[config.mk]
export PLATFORM = asap7
export DESIGN_NAME = inport_fifo
export DESIGN_NICKNAME = d
export VERILOG_FILES = /design/src/rtl/inport_fifo.sv
export SDC_FILE = /design/constraint.sdc
export NUM_CORES = 1
export LEC_CHECK = 0
export ABC_AREA = 1
export BUFFER_PORTS_ARGS = -buffer_cell BUFx2_ASAP7_75t_R
export CORE_UTILIZATION = 54
export CORNER = BC
export DETAILED_ROUTE_END_ITERATION = 6
export GPL_TIMING_DRIVEN = 0
export MAX_ROUTING_LAYER = M5
export PLACE_DENSITY = 0.81
export SLEW_MARGIN = 10
export SYNTH_ARGS = -nofsm -noshare
export SYNTH_HDL_FRONTEND = slang
export SYNTH_SLANG_ARGS = --single-unit
[constraint.sdc]
# times in ps, capacitances in fF
create_clock -name Clock -period 197 [get_ports Clock]
set_input_delay 29.55 -clock Clock [delete_from_list [all_inputs] [get_ports Clock]]
set_output_delay 29.55 -clock Clock [all_outputs]
set_load 2 [all_outputs]
[src/rtl/inport_fifo.sv]
// Strobe-captured input port buffered in a DEPTH-entry FIFO, head word width-adapted onto BusMuxIn.
// Optional threshold interrupt: define INPORT_FIFO_IRQ_EN to register Irq, otherwise Irq is tied 0.
module inport_fifo #(
  parameter int DATA_WIDTH_IN  = 32,
  parameter int DATA_WIDTH_OUT = 32,
  parameter int DEPTH          = 4,
  parameter bit STROBE_EDGE    = 1'b1,
  parameter bit SIGN_EXT       = 1'b0,
  parameter int IRQ_THRESH     = 1
) (
  input  logic                         Clock,
  input  logic                         Clear_n,
  input  logic                         Strobe,
  input  logic [DATA_WIDTH_IN-1:0]     Input,
  input  logic                         Rd,
  input  logic                         OvrClr,
  output logic [DATA_WIDTH_OUT-1:0]    BusMuxIn,
  output logic                         Empty,
  output logic                         Full,
  output logic [$clog2(DEPTH+1)-1:0]   Count,
  output logic                         Overrun,
  output logic                         Irq
);
  localparam int AW = $clog2(DEPTH);
  localparam int CW = $clog2(DEPTH+1);

  logic [DATA_WIDTH_IN-1:0] mem [DEPTH];
  logic [AW-1:0]            wr_ptr, rd_ptr;
  logic [CW-1:0]            count, count_nxt;
  logic                     strb_q, ovr_q;
  logic                     cap, push, pop, drop;
  logic [DATA_WIDTH_IN-1:0] head;
  logic [DATA_WIDTH_OUT-1:0] head_ext;

  assign Empty = (count == '0);
  assign Full  = (count == CW'(DEPTH));
  assign Count = count;
  assign Overrun = ovr_q;

  assign cap  = STROBE_EDGE ? (Strobe & ~strb_q) : Strobe;
  assign pop  = Rd & ~Empty;
  // a pop in the same cycle frees the slot the push needs
  assign push = cap & (~Full | pop);
  assign drop = cap & Full & ~pop;
  assign count_nxt = count + CW'(push) - CW'(pop);

  always_ff @(posedge Clock) begin
    if (!Clear_n) begin
      wr_ptr <= '0;
      rd_ptr <= '0;
      count  <= '0;
      strb_q <= 1'b0;
      ovr_q  <= 1'b0;
    end else begin
      strb_q <= Strobe;
      count  <= count_nxt;
      if (push) wr_ptr <= wr_ptr + 1'b1;
      if (pop)  rd_ptr <= rd_ptr + 1'b1;
      if (drop)        ovr_q <= 1'b1;
      else if (OvrClr) ovr_q <= 1'b0;
    end
  end

  // storage carries no reset; a push during Clear_n is discarded
  always_ff @(posedge Clock) begin
    if (Clear_n && push) mem[wr_ptr] <= Input;
  end

  assign head = mem[rd_ptr];

  generate
    if (DATA_WIDTH_OUT > DATA_WIDTH_IN) begin : g_wide
      if (SIGN_EXT) begin : g_sx
        assign head_ext = {{(DATA_WIDTH_OUT-DATA_WIDTH_IN){head[DATA_WIDTH_IN-1]}}, head};
      end else begin : g_zx
        assign head_ext = {{(DATA_WIDTH_OUT-DATA_WIDTH_IN){1'b0}}, head};
      end
    end else begin : g_narrow
      assign head_ext = head[DATA_WIDTH_OUT-1:0];
    end
  endgenerate

  assign BusMuxIn = Empty ? '0 : head_ext;

`ifdef INPORT_FIFO_IRQ_EN
  logic irq_q;
  always_ff @(posedge Clock) begin
    if (!Clear_n) irq_q <= 1'b0;
    else          irq_q <= (count_nxt >= CW'(IRQ_THRESH));
  end
  assign Irq = irq_q;
`else
  assign Irq = 1'b0;
`endif

endmodule

# --- Word level (Yosys, flattened, before mapping) ---
# Memory sizes are Yosys's and may differ from the RTL's. A register that Yosys moved wholly into a read port is not among the register bits.
# Index checks and enable logic that the tools add are counted.
op_classes:
  addsub: 4
  eq_ne: 1
  muxes: 7
  n_bitwise: 10
  n_reduce_logical: 3
ops:
  columns: ["operator", "n"]
  rows:
  - ["32-bit two-way mux", 1]
  - ["1-bit bitwise AND", 5]
  - ["2-bit by 1-bit adder with 2-bit output (second input constant)", 2]
  - ["1-bit two-way mux", 4]
  - ["2-bit two-way mux", 2]
  - ["1-bit NOT", 4]
  - ["3-bit by 1-bit adder with 3-bit output", 1]
  - ["3-bit equality test (second input constant)", 1]
  - ["3-bit zero test", 1]
  - ["3-bit by 1-bit subtractor with 3-bit output", 1]
  - ["2-bit nonzero test", 1]
  - ["1-bit logical AND", 1]
  - ["1-bit OR", 1]
totals:
  ff_bits: 9
  ramBits: 128
  in_bits: 37
  elab_cells: 31
  n_memories: 1
mem_list:
  columns: ["memory", "depth", "width", "rd", "rd_clocked_by_memory_dff", "wr", "line_no", "text"]
  rows:
  - ["mem", 4, 32, 1, 1, 1, "27", "logic [DATA_WIDTH_IN-1:0] mem [DEPTH];"]

# --- Depth between registers and ports, before layout ---
# Gate-level depths: netlist of run 1.
logic_depth:
  ltp_word: 8
  depth_mapped: 9
  ltp_nobuf: 8

# --- Least setup slack after synthesis of run 1 ---
# No wires, ideal clock.
synth_timing:
  path_type: "reg-to-reg"
  startpoint: "register count[1], in the netlist Count[1]"
  endpoint: "register count[2], in the netlist Count[2]"
  arrival_ps: 192.4
  required_ps: 185.3
  slack_ps: -7.1
  stages_incl_launch_ff: 9
  n_path_buf: 0
  path_cell_list: "DFFHQNx1 -> NAND2x2 -> OAI21x1 -> INVx1 -> NOR2x1 -> OA21x2 -> FAx1 -> XOR2x2 -> NOR2x1"
synth_via:
  elab_chain_cells: 7
  word_cells_on_any_way: 9
  classes_between: "2 x add/sub; 1 x eq/ne; 5 x bitwise; 1 x reduce/logical"
synth_rtl:
  columns: ["element", "line_no", "text"]
  rows:
  - ["from (decl)", "29", "logic [CW-1:0] count, count_nxt;"]
  - ["from (signal assigned)", "56", "count <= count_nxt;"]
  - ["3-bit zero test", "35", "assign Empty = (count == '0);"]
  - ["1-bit NOT", "41", "assign pop = Rd & ~Empty;"]
  - ["1-bit bitwise AND", "41", null]
  - ["1-bit OR", "43", "assign push = cap & (~Full | pop);"]
  - ["1-bit bitwise AND", "43", null]
  - ["3-bit by 1-bit adder with 3-bit output", "45", "assign count_nxt = count + CW'(push) - CW'(pop);"]
  - ["3-bit by 1-bit subtractor with 3-bit output (*)", "45", null]
# Every way passes the cells marked *; elsewhere a longest branch is shown, timed or not.
# A chain may end at the register's enable or synchronous reset.

==> reports/metrics.cfg, run 1 <==
[status]
status = complete, but fails checks
violations = setup timing

[place]
dp_cells = 993
place_congestion = 0.588
hpwl_microns = 1300
port_buffers = 74
pre_cts_ws_ps = -15.0
dpl_cell_area_sq_um = 108

[global_routing]
grtUsageTotal_pct = 14.4
grt_max_degree = 17
grt_pass1_wl_microns = 3390
grt_overflow_total = 0
grt_pass1_vias = 6916

[timing]
final_hold_viol_count = 0
skew_ps = 3.83
worst_slack_ps = -47.3
fin_crit_ps = 244
post-route-period-util_pct = 124
slew_viol_final = 0
max_freq_ghz = 4.09
fin_setup_tns_ps = -2828
max_slew_margin_pct = 72.9
tightest_slew_ps = 86.6
rsz0062_at_grt = true
setup_violations = 164

[drt]
firstDrtPassIters = 4
wl_per_cell_microns = 2.21
drt_iter0_drc = 95
vias_per_cell = 6.76
drc = 0
routed_wl_microns = 2490
ant_nets = 0
num_vias = 7608

[critical_path]
critPathMaxFanout = 10
worstSetupStartpointType = register
worstPathArrival_ps = 215
critPathSlowestCell = DFFHQNx2
worst-path-stages = 6
crit_top_cell = AO21x1
path_delay_family = buffers and inverters
cp_num_buf_inv = 3
rr_endpoint = mem[0][23]
r2r_setup_slack_ps = -18
r2r_cells = 10
crit_required_ps = 167
cpPeakStageDelay_ps = 49
endpoint_kind = primary output
crit_end = BusMuxIn[3]
rr_startpoint = Count[0]
path_class = reg2out
path_cells = INVx2 > BUFx6f > AO21x1 > AO21x1 > AOI21x1 > BUFx3

[clock_tree]
cts_root_buffer = BUFx4
cts_made_buffers = 17
clock_latency_ps = 62
path_clk_slew_ps = 11
cts_tree = done
cts_sinks = 139
cts_htree_levels = 4
cts_buffer_depth = 2

[floorplan]
die_y_microns = 15.6
ios = 76
core_area_sq_um = 179
die_area_sq_um = 243
start_util_pct = 55.7
fp-row-count = 49
dieWidth_microns = 15.6

[synth]
synth_comb_area_leader = compound AO/OA/AOI/OAI gates
synthSimpleGateAreaFrac_pct = 14.7
ys_seq_area_share_pct = 40.7
synth_area_sq_um = 99.5
yosysWarnings = 1
synth_compound_area_share_pct = 31.2
synth_fa_ha_area_share_pct = 0.205
async_flop_share_pct = 0
synth-seq-cells = 139
syn_area_per_cell_sq_um = 0.121
ys.flop_type = DFFHQNx1
synth_xor_area_share_pct = 0.322
synth_top_area_cell = DFFHQNx1
synth_fp_nets = 859
netlist_instances = 821
yosys.area.top_type_share_pct = 40.7
ys_top_cells_by_area = DFFHQNx1, OAI21x1, AO21x1
yosysUniqueCellTypes = 24

[final_layout]
final_common_cell = INVx1
multi_input_area_sq_um = 54.1
final_cell_mix = INVx1, DFFHQNx1, OAI21x1
layout-drive-gt1-share_pct = 38.6
regArea_sq_um = 40.6
area_growth_pct = 36.1
design_area_sq_um = 135
nets = 1054
num_antenna_cells = 0
num-fill-cells = 714
fin_cells = 1126

[pwr]
p_int_w = 0.00356
p_leak_nw = 101
p_clk_share_pct = 21.4
combPwrFrac_pct = 44.1
switchingPower_w = 0.00194
pwr-share-seq_pct = 34.4
power_w = 0.00550
ir_drop_v = 0.0105
swShare_pct = 35.3
power_density_nw_per_um2 = 40600

[worst_hold_path]
hp-start = Input[0]
hold_path.class = in2reg

[run]
max-cap-violations = 0

## worst min-delay path by stage
stage                       to  cells after the start
finish               mem[0][0]                      4
global route         mem[1][0]                      4
CTS                 mem[0][20]                      4
detailed placement      strb_q                      2
global placement        strb_q                      2
floorplan              Overrun                      1
## power groups by stage
stage          clock network, W  registers [W]  logic (W)
3_3_place_gp                  0        0.00192    0.00186
2_1_floorplan                 0        0.00190    0.00155
4_1_cts                 0.00117        0.00188    0.00211
6_report                0.00118        0.00189    0.00243
5_1_grt                 0.00121        0.00191    0.00253
3_5_place_dp                  0        0.00192    0.00187
## worst reg2reg max path, delay by kind of cell (launching register included)
family	cells	stage delay [ps]
buf+inv	4	81
flops	1	49
compound gates	2	17
simple gates	4	56
## cell families after synthesis
| group | Yosys count |
|---|---|
| AO/OA/AOI/OAI | 299 |
| XOR/XNOR | 2 |
| adder cells (fa/ha/maj) | 1 |
| buffers and inverters | 224 |
| flip-flops | 139 |
| other | 1 |
| AND/OR/NAND/NOR | 155 |
## layer usage
metal  GRT usage (%)  wire, microns
M2              25.5            838
M5              2.77             65
M4              2.59            244
M3              22.6           1340
M6                 -              0
M7                 -              0
## through the flow
stage          hold WS, ps  util (%)
6_report             0.920      75.9
5_1_grt              0.390      75.9
4_1_cts            0.00473      69.0
3_5_place_dp          45.5      60.3
3_3_place_gp          45.4      60.3
2_1_floorplan         29.8         -
## state kept, by name, indices dropped and copies added, names as in the netlist, named ones only
| signal | cells |
|---|---|
| rd_ptr | 2 |
| Overrun | 1 |
| strb_q | 1 |
| mem | 128 |
| wr_ptr | 2 |
| Count | 3 |
## synth_stat cells (2+ instances only)
library cell	n
AND3x1	2
AO21x1	130
NAND3x2	4
OA21x2	2
BUFx4f	3
BUFx2	25
NOR2x1	12
INVx1	173
AOI21x1	34
BUFx6f	11
BUFx12f	2
OAI21x1	133
NAND2x1	130
DFFHQNx1	139
BUFx3	9
NAND3x1	2
AND2x2	3
## timing repair
action | 4_1_cts | 5_1_grt
pin swaps | 31 | 76
gates resized for setup | 132 | 193
endpoints found under the hold margin | 133 | 1
cloned | 19 | 11
endpoints found under the setup margin | 136 | 164
hold buffers | 42 | 1
setup buffers | 17 | 14
## cell type report
type / count / area share [%]
Inverter: 174 / 5.66
Multi-Input combinational cell: 460 / 39.9
Buffer: 49 / 5.52
Clock inverter: 2 / 0.108
Timing Repair inverter: 1 / 0.0323
Timing Repair Buffer: 173 / 12.6
Clock buffer: 29 / 4.00
Sequential cell: 139 / 30.0
Tie cell: 1 / 0.0323
Tap cell: 98 / 2.11
Power figures use the tool's default switching activity.
==> run 2: changes to the inputs <==
--- a/config.mk
+++ b/config.mk
@@ -6,6 +6,7 @@
 export NUM_CORES = 1
 export LEC_CHECK = 0
 export ABC_AREA = 1
+export ABC_CLOCK_PERIOD_IN_PS = 197
 export BUFFER_PORTS_ARGS = -buffer_cell BUFx2_ASAP7_75t_R
 export CORE_UTILIZATION = 54
 export CORNER = BC
@@ -13,6 +14,7 @@
 export GPL_TIMING_DRIVEN = 0
 export MAX_ROUTING_LAYER = M5
 export PLACE_DENSITY = 0.81
+export REMOVE_ABC_BUFFERS = 1
 export SLEW_MARGIN = 10
 export SYNTH_ARGS = -nofsm -noshare
 export SYNTH_HDL_FRONTEND = slang
==> run 2 against run 1 <==
  * The flow still finishes with violations (setup timing)
  * Routed wire length grew 17%
  * Global-route usage grew 3.5 points
  * Clock-buffer cell count rose by 2
  * Critical endpoint is now BusMuxIn[5]
  * Largest cell class unchanged
  * Highest routed layer unchanged
  * Power is 1.0% higher
  * Register-to-register slack worse by 21 ps
  * Fmax is 6.6% lower
  * First-iteration DRC count is 46% higher
  * Via count up 7.7%
  * Final cell count grew 0.18%
  * Clock power fell by 12%
  * Die area unchanged
==> reports/metrics.cfg, run 2 (synthesis gave the netlist of run 1 again) <==
[status]
status = complete, but fails checks
violations = setup timing

[final_layout]
area_growth_pct = 36.3  ; about the same
regMostFlops = mem
fin_util_pct = 75.9  ; about the same
largest_reg_flops = 128  ; unchanged
num_antenna_cells = 0  ; unchanged
final_common_cell = INVx1
nets = 1056  ; +0.19%
final_cell_mix = INVx1, DFFHQNx1, OAI21x1
layout-drive-gt1-share_pct = 36.1  ; -2.5 points

[timing]
max_slew_margin_pct = 66.5  ; -6.5 points
worst_slack_ps = -64.5  ; -17.1 ps
tightest_slew_ps = 107  ; +20.7 ps
slew_viol_final = 0  ; unchanged
rsz0062_at_grt = true
post-route-period-util_pct = 133  ; +8.7 points
fin_setup_tns_ps = -5810  ; -2982 ps
final_hold_viol_count = 0  ; unchanged
setup_violations = 165  ; +0.61%
fin_crit_ps = 261  ; +17.1 ps
max_freq_ghz = 3.82  ; -6.6%
skew_ps = 3.68  ; -0.145 ps

[pwr]
ir_drop_v = 0.0110  ; +5.0%
p_leak_nw = 95.7  ; -5.6%
p_clk_share_pct = 18.7  ; -2.7 points
pwr-share-seq_pct = 34.5  ; about the same
switchingPower_w = 0.00204  ; +4.8%
p_int_w = 0.00352  ; -1.1%
combPwrFrac_pct = 46.8  ; +2.7 points
power_density_nw_per_um2 = 41000  ; +0.94%
swShare_pct = 36.7  ; +1.3 points

[floorplan]
core_area_sq_um = 179  ; unchanged
start_util_pct = 55.7  ; unchanged
ios = 76  ; unchanged
die_area_sq_um = 243  ; unchanged
dieWidth_microns = 15.6  ; unchanged
fp-row-count = 49  ; unchanged
die_y_microns = 15.6  ; unchanged

[critical_path]
crit_required_ps = 167  ; about the same
endpoint_kind = primary output
path_class = reg2out
worstSetupStartpointType = register
critPathMaxFanout = 13  ; +3
worstPathArrival_ps = 232  ; +17 ps

[clock_tree]
path_clk_slew_ps = 11  ; about the same
cts_tree = done
cts_made_buffers = 17  ; unchanged
cts_htree_levels = 4  ; unchanged
clock_latency_ps = 63  ; about the same
cts_buffer_depth = 2  ; unchanged
cts_root_buffer = BUFx4
cts_sinks = 139  ; unchanged

[drt]
vias_per_cell = 7.27  ; +7.6%
drt_iter0_drc = 139  ; +46%
wl_per_cell_microns = 2.59  ; +17%
drc = 0  ; unchanged
num_vias = 8197  ; +7.7%
wl_m3_microns = 1500  ; +12%
ant_nets = 0  ; unchanged
m4_length_microns = 433  ; +77%
m2_length_microns = 857  ; +2.3%
firstDrtPassIters = 4  ; unchanged
routed_wl_microns = 2920  ; +17%

[place]
port_buffers = 74  ; unchanged
hpwl_microns = 945  ; -27%
place_congestion = 0.559  ; -5.0%

[global_routing]
grtUsageTotal_pct = 17.9  ; +3.5 points
grt_pass1_wl_microns = 4070  ; +20%
grt_overflow_total = 0  ; unchanged
grt_pass1_vias = 7455  ; +7.8%
grt_max_degree = 33  ; +16

[run]
max-cap-violations = 0  ; unchanged

[worst_hold_path]
hold_path.class = in2reg

-- run 2: changes by cell type in the layout (fill, tap and decap cells not counted), sizes merged --
cell,previous run,this run
BUF,251,243
NAND3,9,19
NOR2,13,14
INV,177,176
-- run 2: path summary, 6_finish.rpt --
check / start / to / slack [ps] / cells past startpoint
max: register / BusMuxIn[5] / -64 / 6
min: Input[9] / mem[1][9] / 0.3 / 4
max reg2reg: Count[0] / mem[2][3] / -39 / 11
min reg2reg: mem[0][8] / mem[0][8] / 46 / 3
-- run 2: power groups by stage --
stage	combinational (W)	sequential [W]	clock, W
2_1_floorplan	0.00151	0.00194	0
3_3_place_gp	0.00175	0.00197	0
3_5_place_dp	0.00185	0.00196	0
4_1_cts	0.00240	0.00189	0.00102
5_1_grt	0.00268	0.00193	0.00107
6_report	0.00260	0.00192	0.00104
-- run 2: what timing repair did --
item | CTS | global route
endpoints found under the setup margin | 165 | 165
hold endpoints to repair | 134 | 17
setup buffers | 67 | 6
gates resized for setup | 171 | 75
gates cloned | 27 | 4
pin swaps | 43 | 96
hold buffers | 40 | 8
-- run 2: critical path, cell delays in order, from the launching register on --
cell and delay (ps):
DFFHQNx3 55, BUFx16f 22, BUFx6f 17, AO21x1 20, AO21x1 19, AOI21x1 11
BUFx3 16
-- run 2: metrics by stage --
step           hold WS (ps)  setup WS (ps)  instance area, sq um  std cells  total power (W)
2_1_floorplan          29.8           -219                  94.4        771          0.00346
3_3_place_gp           45.9           -369                   103        943          0.00372
3_5_place_dp           46.1           -164                   103        945          0.00381
4_1_cts               0.616          -52.8                   130       1110          0.00531
5_1_grt               -1.59          -69.4                   136       1128          0.00568
6_report              0.296          -64.5                   136       1128          0.00556
-- run 2: layout make-up --
cell class / count / area, sq um
multi-input combinational: 471 / 55.3
fill: 627 / 43.0
sequential: 139 / 40.7
timing repair buffer: 212 / 23.7
inverter: 174 / 7.93
clock buffer: 31 / 4.77
tap: 98 / 2.86
timing repair inverter: 2 / 0.262
tie: 1 / 0.0437
-- run 2: layer usage --
metal	up-vias	part of all wire, %	track usage, %
M6	0	0	-
M4	138	15	3.59
M2	4306	29	29.0
M3	795	51	29.6
M1	2958	-	-
M7	-	0	-
M5	0	4.6	4.30
